===== config.mk =====
export PLATFORM = asap7
export DESIGN_NAME = font_rom_arbiter
export DESIGN_NICKNAME = d
export VERILOG_FILES = /design/src/rtl/font_rom_arbiter_pkg.sv /design/src/rtl/rom_tag_pipe.sv /design/src/rtl/font_rom_arbiter.sv
export SDC_FILE = /design/constraint.sdc
export NUM_CORES = 1
export LEC_CHECK = 0
export ABC_AREA = 1
export BUFFER_PORTS_ARGS = -buffer_cell BUFx2_ASAP7_75t_R
export CAP_MARGIN = 40
export CELL_PAD_IN_SITES_DETAIL_PLACEMENT = 1
export CELL_PAD_IN_SITES_GLOBAL_PLACEMENT = 2
export CORE_ASPECT_RATIO = 0.6
export CORE_MARGIN = 1
export CORE_UTILIZATION = 35
export CORNER = BC
export DETAILED_ROUTE_END_ITERATION = 10
export PLACE_DENSITY = 0.93
export SLEW_MARGIN = 30
export SYNTH_ARGS = -nofsm -noshare
export SYNTH_HDL_FRONTEND = slang
export SYNTH_HIERARCHICAL = 1
export SYNTH_MINIMUM_KEEP_SIZE = 0
export SYNTH_SLANG_ARGS = --single-unit

===== constraint.sdc =====
# times in ps, capacitances in fF
create_clock -name clk -period 182 [get_ports clk]
set_input_delay 9.1 -clock clk [delete_from_list [all_inputs] [get_ports clk]]
set_output_delay 9.1 -clock clk [all_outputs]
set_load 1 [all_outputs]

===== src/rtl/font_rom_arbiter_pkg.sv =====
// Shared font ROM types and default geometry.
// Used by the arbiter, its tag pipe and the renderer.
package font_rom_arbiter_pkg;

   localparam int FONT_ROM_ADDR_W = 9;
   localparam int FONT_ROM_DATA_W = 4;

   typedef enum logic [1:0] {
      TAG_NONE = 2'd0,
      TAG_A    = 2'd1,
      TAG_B    = 2'd2
   } e_rom_tag;

endpackage


===== src/rtl/rom_tag_pipe.sv =====
// Delay line of read tags matching the ROM latency.
// Each returning rom_q word leaves with its owner tag.
module rom_tag_pipe
   import font_rom_arbiter_pkg::*;
#(
   parameter int DEPTH = 1
) (
   input  logic     clk,
   input  logic     rst_n,
   input  e_rom_tag tag_in,
   output e_rom_tag tag_out
);

   e_rom_tag stage [DEPTH];

   // shift tags one stage per cycle; reset drops in-flight reads
   always_ff @(posedge clk or negedge rst_n) begin
      if (!rst_n) begin
         for (int i = 0; i < DEPTH; i++) begin
            stage[i] <= TAG_NONE;
         end
      end else begin
         stage[0] <= tag_in;
         for (int i = 1; i < DEPTH; i++) begin
            stage[i] <= stage[i-1];
         end
      end
   end

   assign tag_out = stage[DEPTH-1];

endmodule


===== src/rtl/font_rom_arbiter.sv =====
// Font ROM sharing: renderer (A) has absolute priority,
// background client (B) fills the cycles A leaves free.
module font_rom_arbiter
   import font_rom_arbiter_pkg::*;
#(
   parameter int ADDR_W  = FONT_ROM_ADDR_W,
   parameter int FONT_W  = FONT_ROM_DATA_W,
   parameter int ROM_LAT = 1,
   parameter int WAIT_W  = 8
) (
   input  logic              clk,
   input  logic              rst_n,
   output logic              rom_clk,
   output logic [ADDR_W-1:0] rom_addr,
   input  logic [FONT_W-1:0] rom_q,
   input  logic              a_req,
   input  logic [ADDR_W-1:0] a_addr,
   output logic              a_valid,
   output logic [FONT_W-1:0] a_q,
   input  logic              b_req,
   input  logic [ADDR_W-1:0] b_addr,
   output logic              b_ready,
   output logic              b_valid,
   output logic [FONT_W-1:0] b_q,
   output logic              b_starved
);

   logic              pend;
   logic [ADDR_W-1:0] pend_addr;
   logic [WAIT_W-1:0] cnt;
   e_rom_tag          iss_tag;
   e_rom_tag          tag_out;

   logic iss_a;
   logic iss_p;
   logic iss_byp;
   logic b_acc;
   logic b_latch;

   assign rom_clk = clk;

   // B can only be refused while the holding slot is full
   // and A is also taking this cycle's ROM slot
   assign b_ready = ~pend | ~a_req;
   assign b_acc   = b_req & b_ready;

   assign iss_a   = a_req;
   assign iss_p   = ~a_req & pend;
   assign iss_byp = ~a_req & ~pend & b_req;

   // accepted B that did not go straight to the ROM waits
   assign b_latch = b_acc & ~iss_byp;

   // one ROM read per edge, A first, then held B, then bypass B
   always_ff @(posedge clk or negedge rst_n) begin
      if (!rst_n) begin
         rom_addr <= '0;
         iss_tag  <= TAG_NONE;
      end else begin
         unique case (1'b1)
            iss_a: begin
               rom_addr <= a_addr;
               iss_tag  <= TAG_A;
            end
            iss_p: begin
               rom_addr <= pend_addr;
               iss_tag  <= TAG_B;
            end
            iss_byp: begin
               rom_addr <= b_addr;
               iss_tag  <= TAG_B;
            end
            default: begin
               iss_tag  <= TAG_NONE;
            end
         endcase
      end
   end

   // one-entry B holding register; refill allowed as it drains
   always_ff @(posedge clk or negedge rst_n) begin
      if (!rst_n) begin
         pend      <= 1'b0;
         pend_addr <= '0;
      end else if (b_latch) begin
         pend      <= 1'b1;
         pend_addr <= b_addr;
      end else if (iss_p) begin
         pend      <= 1'b0;
      end
   end

   // count cycles the held B read is blocked, saturating
   always_ff @(posedge clk or negedge rst_n) begin
      if (!rst_n) begin
         cnt <= '0;
      end else if (iss_p) begin
         cnt <= '0;
      end else if (pend & a_req & ~&cnt) begin
         cnt <= cnt + 1'b1;
      end
   end

   assign b_starved = &cnt;

   rom_tag_pipe #(
      .DEPTH (ROM_LAT)
   ) u_tag_pipe (
      .clk     (clk),
      .rst_n   (rst_n),
      .tag_in  (iss_tag),
      .tag_out (tag_out)
   );

   assign a_valid = (tag_out == TAG_A);
   assign b_valid = (tag_out == TAG_B);
   assign a_q     = rom_q;
   assign b_q     = rom_q;

endmodule


==> impl_metrics.prom, run 1 <==
# TYPE chip_impl_metric gauge
chip_impl_info{name="min_path_type",value="primary input to flip-flop"} 1
chip_impl_metric{name="peak_clock_frequency_supported_by_timing",unit="MHz"} 5640
chip_impl_metric{name="clock_input_transition_at_the_sequential_cells_of_the_worst_setup_and_hold_paths",unit="ps"} 15
chip_impl_metric{name="routabilityCongestion",unit=""} 0.500
chip_impl_metric{name="post_drt_wl_per_cell",unit="um"} 1.55
chip_impl_metric{name="crit_required",unit="ps"} 210
chip_impl_metric{name="num_vias",unit=""} 1956
chip_impl_metric{name="setup_tns",unit="ps"} 0
chip_impl_metric{name="die-area",unit="um2"} 115
chip_impl_metric{name="first_global_vias",unit=""} 1978
chip_impl_metric{name="r2r_slack",unit="ps"} 5
chip_impl_metric{name="synth-simple-area-share",unit=""} 0.219
chip_impl_metric{name="ios",unit=""} 48
chip_impl_metric{name="worst-endpoint-arrival",unit="ps"} 205
chip_impl_metric{name="finalHoldViolations",unit=""} 0
chip_impl_info{name="criticalPathCategory",value="flip-flop to flip-flop"} 1
chip_impl_metric{name="hpwl",unit="um"} 384
chip_impl_metric{name="clk-insertion-delay-late",unit="ps"} 42
chip_impl_metric{name="maxCapViolations",unit=""} 0
chip_impl_metric{name="avgViaCountPerCell",unit=""} 5.54
chip_impl_metric{name="fin_total_pwr",unit="uW"} 745
chip_impl_metric{name="drt_first_pass_iters",unit=""} 3
chip_impl_info{name="startpoint_type",value="flip-flop"} 1
chip_impl_metric{name="post-route-min-period",unit="ps"} 177
chip_impl_metric{name="synth_cells",unit=""} 188
chip_impl_metric{name="overflow",unit=""} 0
chip_impl_metric{name="synth_area",unit="um2"} 26.2
chip_impl_metric{name="ys_seq_area_frac",unit=""} 0.448
chip_impl_metric{name="synth.distinct_cells",unit=""} 22
chip_impl_metric{name="floorplan.rows",unit=""} 24
chip_impl_metric{name="dieWidth",unit="um"} 13.2
chip_impl_info{name="synth_comb_area_leader",value="compound AO/OA/AOI/OAI gates"} 1
chip_impl_info{name="commonest_non_fill_non_tap_cell_in_the_layout",value="BUFx2_ASAP7_75t_R"} 1
chip_impl_metric{name="antenna_cells_inserted",unit=""} 0
chip_impl_metric{name="area_share_of_fa_ha_maj_cells_after_synthesis",unit=""} 0
chip_impl_metric{name="p_leak",unit="uW"} 0.0167
chip_impl_metric{name="drt-total-wl",unit="um"} 546
chip_impl_metric{name="first_pass_grt_wire_length",unit="um"} 909
chip_impl_metric{name="start_util",unit=""} 0.364
chip_impl_metric{name="final-max-slew-violation-count",unit=""} 0
chip_impl_metric{name="share_of_the_synthesized_area_in_compound_gates_ao_oa_aoi_oai",unit=""} 0.220
chip_impl_metric{name="numCtsBuffers",unit=""} 5
chip_impl_metric{name="drt_drc",unit=""} 0
chip_impl_metric{name="placeableCoreArea",unit="um2"} 72.1
chip_impl_metric{name="setup-violations-final",unit=""} 0
chip_impl_info{name="highest_count_cells_in_the_layout_ignoring_fill_and_taps",value="85 x BUFx2_ASAP7_75t_R, 31 x DFFASRHQNx1_ASAP7_75t_R, 31 x TIEHIx1_ASAP7_75t_R"} 1
chip_impl_metric{name="number_of_buffers_between_clock_root_and_the_deepest_sink",unit=""} 2
chip_impl_metric{name="power_density",unit="mW/mm2"} 20900
chip_impl_metric{name="nNetsFinal",unit=""} 330
chip_impl_metric{name="avgSynthCellArea",unit="um2"} 0.140
chip_impl_metric{name="drt_iter0_markers",unit=""} 48
chip_impl_metric{name="synth_warnings",unit=""} 33
chip_impl_metric{name="die_height",unit="um"} 8.71
chip_impl_info{name="tritoncts",value="done"} 1
chip_impl_metric{name="syn_to_final_growth",unit="%"} 35.8
chip_impl_metric{name="groute.usage.overall",unit=""} 0.0616
chip_impl_metric{name="critPathMaxFanout",unit=""} 14
chip_impl_metric{name="ir_drop",unit="V"} 0.00710
chip_impl_info{name="status",value="finished clean"} 1
chip_impl_metric{name="dp_cells",unit=""} 293
chip_impl_metric{name="worst_clock_skew",unit="ps"} 3.00
chip_impl_metric{name="ctsHtreeMaxLevel",unit=""} 2
chip_impl_metric{name="antenna_violating_nets_post_route",unit=""} 0
chip_impl_info{name="timing.critical_path.to_type",value="flip-flop"} 1
chip_impl_metric{name="io_buffer_count",unit=""} 35
chip_impl_metric{name="final_core_util",unit=""} 0.494
chip_impl_metric{name="period_share",unit=""} 0.974
chip_impl_info{name="cts.root.buffer_cell",value="BUFx4_ASAP7_75t_R"} 1
chip_impl_metric{name="layout-drive-gt1-share",unit=""} 0.449
chip_impl_metric{name="ys_ff_latch",unit=""} 31
chip_impl_metric{name="finished_layout_cells",unit=""} 353
chip_impl_metric{name="max_slew_margin",unit=""} 0.732
chip_impl_metric{name="synth_xor_area_frac",unit=""} 0.0122
chip_impl_metric{name="grt_start_max_net_pins",unit=""} 22
chip_impl_metric{name="max_slew.worst_pin.slew",unit="ps"} 85.8
==> state kept, by name, indices dropped and copies added, names as in the netlist <==
name and flops:
cnt 8, iss_tag 2, pend 1, pend_addr 9, rom_addr 9, u_tag_pipe/tag_out 2
==> where the power goes <==
| part | switching [uW] | internal (uW) |
|---|---|---|
| clock | 95.7 | 123 |
| combinational | 129 | 122 |
| sequential | 24.9 | 250 |
| total | 250 | 496 |
==> worst paths after layout <==
check | cells past startpoint | start | end
min in group asynchronous | 4 | rst_n | pend
min | 3 | a_req | iss_tag[0]
max | 7 | pend | rom_addr[4]
min reg2reg | 1 | iss_tag[1] | u_tag_pipe/tag_out[1]
max reg2reg | 7 | pend | rom_addr[4]
max in group asynchronous | 5 | rst_n | pend_addr[2]
==> cell type report <==
class,count,area (um2)
tie cells,31,1.36
inverters,28,1.39
fillers,514,36.5
flip-flops and latches,31,11.8
multi-input cells,114,11.9
clock buffers,9,0.962
well taps,48,1.40
repair buffers,92,6.85
==> what timing repair did <==
item | CTS | global route
setup buffers | 0 | 3
hold buffers | 48 | 0
gates resized for setup | 0 | 0
endpoints found under the hold margin | 52 | 0
endpoints found under the setup margin | 0 | 11
==> cell usage after synthesis, drive strengths merged <==
cell type,number,area (um2)
DFFASRHQN,31,11.8
NOR2,31,2.77
INV,28,1.39
NAND2,20,1.92
OAI21,17,1.98
AOI21,15,1.75
BUF,14,1.18
AO21,11,1.11
OA21,9,0.919
AND2,5,0.437
NAND3,2,0.321
TIEHI,2,0.0875
XOR2,2,0.321
NOR3,1,0.292
==> kinds of logic (layout without fill, tap and decap cells) <==
group | after synthesis | in the layout
and+or+nand+nor | 59 | 60
AOI/OAI and AO/OA | 52 | 52
buffers and inverters | 42 | 129
DFF | 31 | 31
other | 2 | 31
xor gates and xnor gates | 2 | 2
==> through the flow <==
stage,hold slack (ps),setup WS [ps],instance area (um2)
4_1_cts,2.01,1.90,35.3
2_1_floorplan,-7.80,20.0,27.5
3_3_place_gp,18.2,12.7,30.9
5_1_grt,2.54,-0.0160,35.6
3_5_place_dp,18.2,7.86,30.9
6_report,2.85,4.69,35.6
==> critical path: stages, from the launching register on <==
cell and delay, ps:
DFFASRHQNx1_ASAP7_75t_R 52, BUFx3_ASAP7_75t_R 20, NOR2x1_ASAP7_75t_R 12, INVx1_ASAP7_75t_R 8
BUFx3_ASAP7_75t_R 23, OA21x2_ASAP7_75t_R 23, AOI21x1_ASAP7_75t_R 8, BUFx2_ASAP7_75t_R 14
==> metal layers <==
metal  part of all wire  global-route usage  up-vias  wire (um)
M3                 0.43               0.112       89        236
M6                    0            0.000562        0          0
M1                    -                   -      775          -
M4                0.077              0.0219       27         42
M2                 0.44               0.145     1062        242
M7                    0                   0        -          0
M5                0.046              0.0229        3         25
Note: power is estimated with default switching activity, not from simulation.
==> inputs of run 2 (changes only) <==
- ABC_AREA: 1 -> default
- CORE_UTILIZATION: 35 -> 34
- PLACE_DENSITY: 0.93 -> 0.92
==> impl_metrics.prom, run 2 <==
# TYPE chip_impl_metric gauge
chip_impl_info{name="synth_top_area_cell",value="DFFASRHQNx1_ASAP7_75t_R"} 1
chip_impl_metric{name="avgViaCountPerCell",unit=""} 5.74
chip_impl_metric{name="worst-endpoint-arrival",unit="ps"} 203
chip_impl_info{name="critPathLaunch",value="pend"} 1
chip_impl_metric{name="worst_clock_skew",unit="ps"} 1.93
chip_impl_metric{name="hpwl",unit="um"} 363
chip_impl_metric{name="p_leak",unit="uW"} 0.0155
chip_impl_metric{name="p_int",unit="uW"} 512
chip_impl_metric{name="power_density",unit="mW/mm2"} 21900
chip_impl_metric{name="io_buffer_count",unit=""} 35
chip_impl_info{name="status",value="finished clean"} 1
chip_impl_metric{name="start_util",unit=""} 0.347
chip_impl_info{name="highest_count_cells_in_the_layout_ignoring_fill_and_taps",value="72 x BUFx2_ASAP7_75t_R, 34 x INVx1_ASAP7_75t_R, 31 x DFFASRHQNx1_ASAP7_75t_R, 31 x TIEHIx1_ASAP7_75t_R, 13 x NOR2x1_ASAP7_75t_R"} 1
chip_impl_metric{name="peak_clock_frequency_supported_by_timing",unit="MHz"} 5700
chip_impl_metric{name="critPathMaxFanout",unit=""} 9
chip_impl_metric{name="proportion_of_power_drawn_by_flip_flops_and_latches",unit=""} 0.370
chip_impl_metric{name="final-max-slew-violation-count",unit=""} 0
chip_impl_info{name="regToRegEndpoint",value="rom_addr[5]"} 1
chip_impl_metric{name="ios",unit=""} 48
chip_impl_info{name="path_cells",value="AND3x1, AOI22x1, BUFx2, OA21x2"} 1
chip_impl_metric{name="syn_to_final_growth",unit="%"} 34.3
chip_impl_metric{name="finalHoldViolations",unit=""} 0
chip_impl_metric{name="layout-drive-gt1-share",unit=""} 0.444
chip_impl_metric{name="die_height",unit="um"} 8.59
chip_impl_metric{name="die-area",unit="um2"} 112
chip_impl_metric{name="synth.distinct_cells",unit=""} 29
chip_impl_info{name="reg.largest.list",value="pend_addr: 9 flops, rom_addr: 9 flops, cnt: 8 flops"} 1
chip_impl_metric{name="pwr-share-comb",unit=""} 0.261
chip_impl_metric{name="routabilityCongestion",unit=""} 0.500
chip_impl_metric{name="ir_drop",unit="V"} 0.00810
chip_impl_metric{name="avgSynthCellArea",unit="um2"} 0.138
chip_impl_metric{name="num_vias",unit=""} 1876
chip_impl_metric{name="overflow",unit=""} 0
chip_impl_metric{name="setup_tns",unit="ps"} 0
chip_impl_metric{name="max_slew_margin",unit=""} 0.706
chip_impl_metric{name="max_slew.worst_pin.slew",unit="ps"} 93.9
chip_impl_metric{name="synth_area",unit="um2"} 24.6
chip_impl_metric{name="r2r_slack",unit="ps"} 7
chip_impl_metric{name="timing.reg2reg.worst_path_depth",unit=""} 4
chip_impl_metric{name="grt_start_max_net_pins",unit=""} 29
chip_impl_metric{name="maxCapViolations",unit=""} 0
chip_impl_metric{name="ys_seq_area_frac",unit=""} 0.477
chip_impl_metric{name="setup-violations-final",unit=""} 0
chip_impl_info{name="commonest_non_fill_non_tap_cell_in_the_layout",value="BUFx2_ASAP7_75t_R"} 1
chip_impl_info{name="timing.critical_path.to_type",value="flip-flop"} 1
chip_impl_info{name="min_path_type",value="primary input to flip-flop"} 1
chip_impl_info{name="startpoint_type",value="flip-flop"} 1
chip_impl_metric{name="placeableCoreArea",unit="um2"} 71.0
chip_impl_metric{name="synth_warnings",unit=""} 33
chip_impl_metric{name="floorplan.rows",unit=""} 24
chip_impl_metric{name="clock_input_transition_at_the_sequential_cells_of_the_worst_setup_and_hold_paths",unit="ps"} 16
chip_impl_metric{name="slowest_cell_delay_on_critical_path",unit="ps"} 64
chip_impl_metric{name="synth.top_cell.area_share",unit=""} 0.477
chip_impl_metric{name="clk-insertion-delay-late",unit="ps"} 41
chip_impl_info{name="netlist_top_cells_area",value="DFFASRHQNx1_ASAP7_75t_R 48%, INVx1_ASAP7_75t_R 6.2%, AOI22x1_ASAP7_75t_R 5.3%"} 1
chip_impl_metric{name="nNetsFinal",unit=""} 304
chip_impl_metric{name="period_share",unit=""} 0.963
chip_impl_metric{name="drt_first_pass_iters",unit=""} 2
chip_impl_metric{name="synth_cells",unit=""} 178
chip_impl_metric{name="ctsHtreeMaxLevel",unit=""} 2
chip_impl_metric{name="number_of_buffers_between_clock_root_and_the_deepest_sink",unit=""} 2
chip_impl_info{name="synth_top_cells_by_count",value="35 x INVx1_ASAP7_75t_R, 31 x DFFASRHQNx1_ASAP7_75t_R, 14 x BUFx2_ASAP7_75t_R, 13 x NOR2x1_ASAP7_75t_R, 12 x AO21x1_ASAP7_75t_R"} 1
chip_impl_metric{name="drt_iter0_markers",unit=""} 20
chip_impl_metric{name="first_global_vias",unit=""} 1889
chip_impl_info{name="synthMostInstantiatedCell",value="INVx1_ASAP7_75t_R"} 1
chip_impl_metric{name="ys_ff_latch",unit=""} 31
chip_impl_metric{name="antenna_violating_nets_post_route",unit=""} 0
chip_impl_metric{name="antenna_cells_inserted",unit=""} 0
chip_impl_metric{name="post-route-min-period",unit="ps"} 175
chip_impl_info{name="critical_register_to_register_path_startpoint",value="pend"} 1
chip_impl_metric{name="netSwitchingPower",unit="uW"} 212
chip_impl_metric{name="crit_required",unit="ps"} 209
chip_impl_metric{name="numCtsBuffers",unit=""} 5
chip_impl_info{name="critPathCapture",value="rom_addr[5]"} 1
chip_impl_info{name="ys_dominant_reg_cell",value="DFFASRHQNx1_ASAP7_75t_R"} 1
chip_impl_metric{name="groute.usage.overall",unit=""} 0.0596
chip_impl_metric{name="synth_async_sr_flop_share",unit=""} 1.00
chip_impl_info{name="grt_setup_unrepaired",value="no"} 1
chip_impl_metric{name="drt-total-wl",unit="um"} 513
chip_impl_metric{name="p_sw_frac",unit=""} 0.293
chip_impl_metric{name="drt_drc",unit=""} 0
chip_impl_info{name="worst_path_max_delay_cell",value="DFFASRHQNx1_ASAP7_75t_R"} 1
chip_impl_metric{name="post_drt_wl_per_cell",unit="um"} 1.57
chip_impl_info{name="criticalPathCategory",value="flip-flop to flip-flop"} 1
chip_impl_metric{name="final_core_util",unit=""} 0.466
chip_impl_metric{name="clockPowerShare",unit=""} 0.369
chip_impl_metric{name="first_pass_grt_wire_length",unit="um"} 855
chip_impl_metric{name="dieWidth",unit="um"} 13.0
chip_impl_info{name="cts.root.buffer_cell",value="BUFx4_ASAP7_75t_R"} 1
chip_impl_info{name="tritoncts",value="done"} 1
## run 2: changes by cell type after synthesis, sizes merged, moves of 3 or more
cell   change
NOR2      -17
INV        +9
AOI21     -10
AOI22      +9
BUF        +4
AND3       +4
OR4        +3
OR3        +7
OA22       +9
NAND2     -16
OAI21     -14
## run 2: final cells by class
class	count	area, um2
fill	495	38.0
sequential	31	11.8
multi-input combinational	90	9.61
timing repair buffer	81	6.05
inverter	37	1.69
tap	48	1.40
tie	31	1.36
clock buffer	9	1.22
## run 2: how the worst min path moves through the flow
stage	startpoint	endpoint	slack (ps)	depth (start not counted)
6_report	a_addr[3]	rom_addr[3]	1	5
2_1_floorplan	rst_n	cnt[0]	-8	0
5_1_grt	a_addr[3]	rom_addr[3]	0.2	5
3_5_place_dp	rom_q[0]	b_q[0]	18	0
3_3_place_gp	rom_q[0]	b_q[0]	18	0
4_1_cts	a_addr[3]	rom_addr[3]	0.7	5
## run 2: layer usage
| metal | vias to the layer above | share of wire | GRT usage | wire length [um] |
|---|---|---|---|---|
| M1 | 739 | - | - | - |
| M3 | 82 | 0.43 | 0.106 | 221 |
| M7 | - | 0 | 0 | 0 |
| M4 | 27 | 0.076 | 0.0240 | 39 |
| M5 | 3 | 0.035 | 0.0192 | 18 |
| M2 | 1025 | 0.45 | 0.143 | 233 |
| M6 | 0 | 0 | 0.000606 | 0 |
## run 2: power groups by stage
stage	combinational, uW	sequential (uW)	clock [uW]
4_1_cts	190	268	271
3_5_place_dp	172	272	10.6
2_1_floorplan	131	273	10.6
3_3_place_gp	169	272	10.6
5_1_grt	200	270	280
6_report	189	268	267
## run 2: stage by stage
step	hold slack, ps	total power (uW)	std cells	area, um2	setup WS (ps)
after global routing	0.229	749	327	33.1	0.273
final	0.983	725	327	33.1	6.66
after detailed placement	18.2	455	282	29.2	14.9
after floorplan	-7.80	414	207	25.9	8.14
after CTS	0.733	730	327	33.1	6.08
after global placement	18.2	452	282	29.2	16.5
## run 2: cells by family after synthesis
family,share of synthesized area
adders and majority gates,0.00533
other,0.00355
buffers and inverters,0.130
DFF,0.477
AOI/OAI and AO/OA,0.237
and+or+nand+nor,0.147
## run 2: worst max-delay path: cells and delay by family (launching register included)
kind / cells / cell delay, ps
AOI/OAI and AO/OA: 2 / 34
and+or+nand+nor: 1 / 47
buffers and inverters: 1 / 17
DFF: 1 / 64
## run 2: what timing repair did
action | 4_1_cts | 5_1_grt
endpoints found under the setup margin | 1 | 0
hold buffers | 37 | 0
setup buffers | 0 | 0
gates resized for setup | 1 | 0
endpoints found under the hold margin | 52 | 0
==> inputs of run 3 (changes only) <==
- CORE_UTILIZATION: 34 -> 37
- PLACE_DENSITY: 0.92 -> 0.95
- clock period: 182 -> 215 ps (I/O delays scaled with it)
==> impl_metrics.prom, run 3 (synthesized netlist as in run 2, its figures left out) <==
# TYPE chip_impl_metric gauge
chip_impl_metric{name="drt_first_pass_iters",unit=""} 2
chip_impl_info{name="critPathLaunch",value="pend"} 1
chip_impl_metric{name="routabilityCongestion",unit=""} 0.482
chip_impl_info{name="path_cells",value="INVx1, NAND2x1, BUFx2"} 1
chip_impl_metric{name="crit_required",unit="ps"} 204
chip_impl_metric{name="cts.repair_timing.setup_buffer_count",unit=""} 0
chip_impl_metric{name="hpwl",unit="um"} 360
chip_impl_info{name="commonest_non_fill_non_tap_cell_in_the_layout",value="BUFx2_ASAP7_75t_R"} 1
chip_impl_metric{name="io_buffer_count",unit=""} 35
chip_impl_metric{name="number_of_buffers_between_clock_root_and_the_deepest_sink",unit=""} 2
chip_impl_metric{name="p_sw_frac",unit=""} 0.328
chip_impl_info{name="startpoint_type",value="flip-flop"} 1
chip_impl_metric{name="setup-violations-final",unit=""} 0
chip_impl_metric{name="first_global_vias",unit=""} 1811
chip_impl_metric{name="groute.usage.overall",unit=""} 0.0636
chip_impl_metric{name="period_share",unit=""} 0.951
chip_impl_metric{name="pwr-share-comb",unit=""} 0.274
chip_impl_info{name="highest_count_cells_in_the_layout_ignoring_fill_and_taps",value="72 x BUFx2_ASAP7_75t_R, 35 x INVx1_ASAP7_75t_R, 31 x DFFASRHQNx1_ASAP7_75t_R, 31 x TIEHIx1_ASAP7_75t_R, 13 x NOR2x1_ASAP7_75t_R"} 1
chip_impl_metric{name="placed_cell_area",unit="um2"} 28.6
chip_impl_info{name="regToRegEndpoint",value="pend_addr[2]"} 1
chip_impl_metric{name="ios",unit=""} 48
chip_impl_metric{name="setup_tns",unit="ps"} 0
chip_impl_info{name="worst_path_max_delay_cell",value="DFFASRHQNx1_ASAP7_75t_R"} 1
chip_impl_metric{name="numCtsBuffers",unit=""} 5
chip_impl_metric{name="dp_slack",unit="ps"} 32.8
chip_impl_info{name="status",value="finished with violations"} 1
chip_impl_metric{name="num_vias",unit=""} 1848
chip_impl_metric{name="netSwitchingPower",unit="uW"} 177
chip_impl_metric{name="ctsHtreeMaxLevel",unit=""} 2
chip_impl_metric{name="clk-insertion-delay-late",unit="ps"} 38
chip_impl_metric{name="start_util",unit=""} 0.379
chip_impl_metric{name="final.hold.worst_slack",unit="ps"} -2.24
chip_impl_metric{name="max_slew_margin",unit=""} 0.655
chip_impl_info{name="min_path_type",value="primary input to async pin"} 1
chip_impl_info{name="cpLargestDelayFamily",value="flip-flops"} 1
chip_impl_metric{name="p_int",unit="uW"} 362
chip_impl_metric{name="gr-usage-m4",unit=""} 0.0283
chip_impl_metric{name="m2_usage",unit=""} 0.143
chip_impl_metric{name="timing.reg2reg.worst_path_depth",unit=""} 4
chip_impl_metric{name="clockPowerShare",unit=""} 0.296
chip_impl_info{name="criticalPathCategory",value="flip-flop to output pin"} 1
chip_impl_metric{name="die_height",unit="um"} 8.32
chip_impl_info{name="timing.critical_path.to_type",value="output pin"} 1
chip_impl_metric{name="drt-total-wl",unit="um"} 514
chip_impl_info{name="tritoncts",value="done"} 1
chip_impl_metric{name="post_cts_hold_buffer_count",unit=""} 30
chip_impl_metric{name="drt_iter0_markers",unit=""} 45
chip_impl_info{name="reg.largest.list",value="pend_addr: 9 flops, rom_addr: 9 flops, cnt: 8 flops"} 1
chip_impl_metric{name="avgViaCountPerCell",unit=""} 5.92
chip_impl_info{name="failing_checks",value="hold timing"} 1
chip_impl_metric{name="fin_area",unit="um2"} 31.6
chip_impl_metric{name="nNetsFinal",unit=""} 291
chip_impl_metric{name="ir_drop",unit="V"} 0.00631
chip_impl_metric{name="worst_clock_skew",unit="ps"} 4.05
chip_impl_metric{name="use_m3",unit=""} 0.125
chip_impl_metric{name="power_density",unit="mW/mm2"} 17100
chip_impl_metric{name="overflow",unit=""} 0
chip_impl_metric{name="peak_clock_frequency_supported_by_timing",unit="MHz"} 4890
chip_impl_metric{name="layout-drive-gt1-share",unit=""} 0.414
chip_impl_metric{name="drt_drc",unit=""} 0
chip_impl_metric{name="cts_resized",unit=""} 0
chip_impl_metric{name="cp_num_buf_inv",unit=""} 2
chip_impl_metric{name="syn_to_final_growth",unit="%"} 28.1
chip_impl_metric{name="maxCapViolations",unit=""} 0
chip_impl_metric{name="antenna_cells_inserted",unit=""} 0
chip_impl_metric{name="post_drt_wl_per_cell",unit="um"} 1.65
chip_impl_metric{name="max_slew.worst_pin.slew",unit="ps"} 110
chip_impl_metric{name="p_leak",unit="uW"} 0.0138
chip_impl_metric{name="first_pass_grt_wire_length",unit="um"} 836
chip_impl_metric{name="dieWidth",unit="um"} 12.5
chip_impl_metric{name="final.fill_count",unit=""} 463
chip_impl_info{name="cts.root.buffer_cell",value="BUFx2_ASAP7_75t_R"} 1
chip_impl_metric{name="critical_path_depth",unit=""} 3
chip_impl_metric{name="floorplan.rows",unit=""} 23
chip_impl_info{name="critPathCapture",value="b_ready"} 1
chip_impl_info{name="critical_register_to_register_path_startpoint",value="pend"} 1
chip_impl_metric{name="worst-endpoint-arrival",unit="ps"} 194
chip_impl_metric{name="finalHoldViolations",unit=""} 11
chip_impl_metric{name="antenna_violating_nets_post_route",unit=""} 0
chip_impl_metric{name="r2r_slack",unit="ps"} 28
chip_impl_metric{name="grt_start_max_net_pins",unit=""} 32
chip_impl_metric{name="postLayoutSetupSlackWorst",unit="ps"} 10.5
chip_impl_metric{name="placeableCoreArea",unit="um2"} 65.1
chip_impl_info{name="grt_setup_unrepaired",value="no"} 1
chip_impl_metric{name="die-area",unit="um2"} 104
chip_impl_metric{name="slowest_cell_delay_on_critical_path",unit="ps"} 73
chip_impl_metric{name="clock_input_transition_at_the_sequential_cells_of_the_worst_setup_and_hold_paths",unit="ps"} 23
chip_impl_metric{name="critPathMaxFanout",unit=""} 12
chip_impl_metric{name="final-max-slew-violation-count",unit=""} 0
chip_impl_metric{name="post-route-min-period",unit="ps"} 204
chip_impl_metric{name="proportion_of_power_drawn_by_flip_flops_and_latches",unit=""} 0.431
chip_impl_info{name="grt-busiest-layer",value="M2"} 1
[run 3: worst min-delay path by stage]
stage	slack, ps	end	start	cells past startpoint
floorplan	-6	cnt[0]	rst_n	0
global placement	21	rom_clk	clk	1
detailed placement	21	rom_clk	clk	1
CTS	0.9	cnt[1]	rst_n	2
global route	2	cnt[1]	rst_n	2
finish	-2	cnt[3]	rst_n	2
[run 3: per-layer routing]
layer  up-vias  part of all wire  wire length (um)
M1         713                 -                 -
M2        1018              0.41               209
M3          86              0.47               244
M4          28             0.089                46
M5           3             0.025                13
M6           0                 0                 0
M7           -                 0                 0
[run 3: area by class of cell]
type / instances / area (um2) / share of cell area
Tie cell: 31 / 1.36 / 0.0430
Timing Repair Buffer: 68 / 5.02 / 0.159
Tap cell: 46 / 1.34 / 0.0425
Multi-Input combinational cell: 90 / 9.61 / 0.304
Inverter: 37 / 1.68 / 0.0531
Clock buffer: 9 / 0.816 / 0.0259
Sequential cell: 31 / 11.8 / 0.372
[run 3: power by group through the flow]
stage	registers, uW	logic [uW]	clock network [uW]
6_report	232	148	159
4_1_cts	232	148	160
5_1_grt	234	155	168
2_1_floorplan	231	111	8.96
3_5_place_dp	237	135	8.96
3_3_place_gp	236	132	8.96
[run 3: metrics by stage]
stage	power [uW]	std cells	hold WS, ps	utilization
detailed placement	381	274	21.3	0.440
floorplan	351	207	-6.15	-
finish	539	312	-2.24	0.485
CTS	539	312	0.866	0.485
global route	557	312	2.02	0.485
global placement	378	274	21.3	0.440
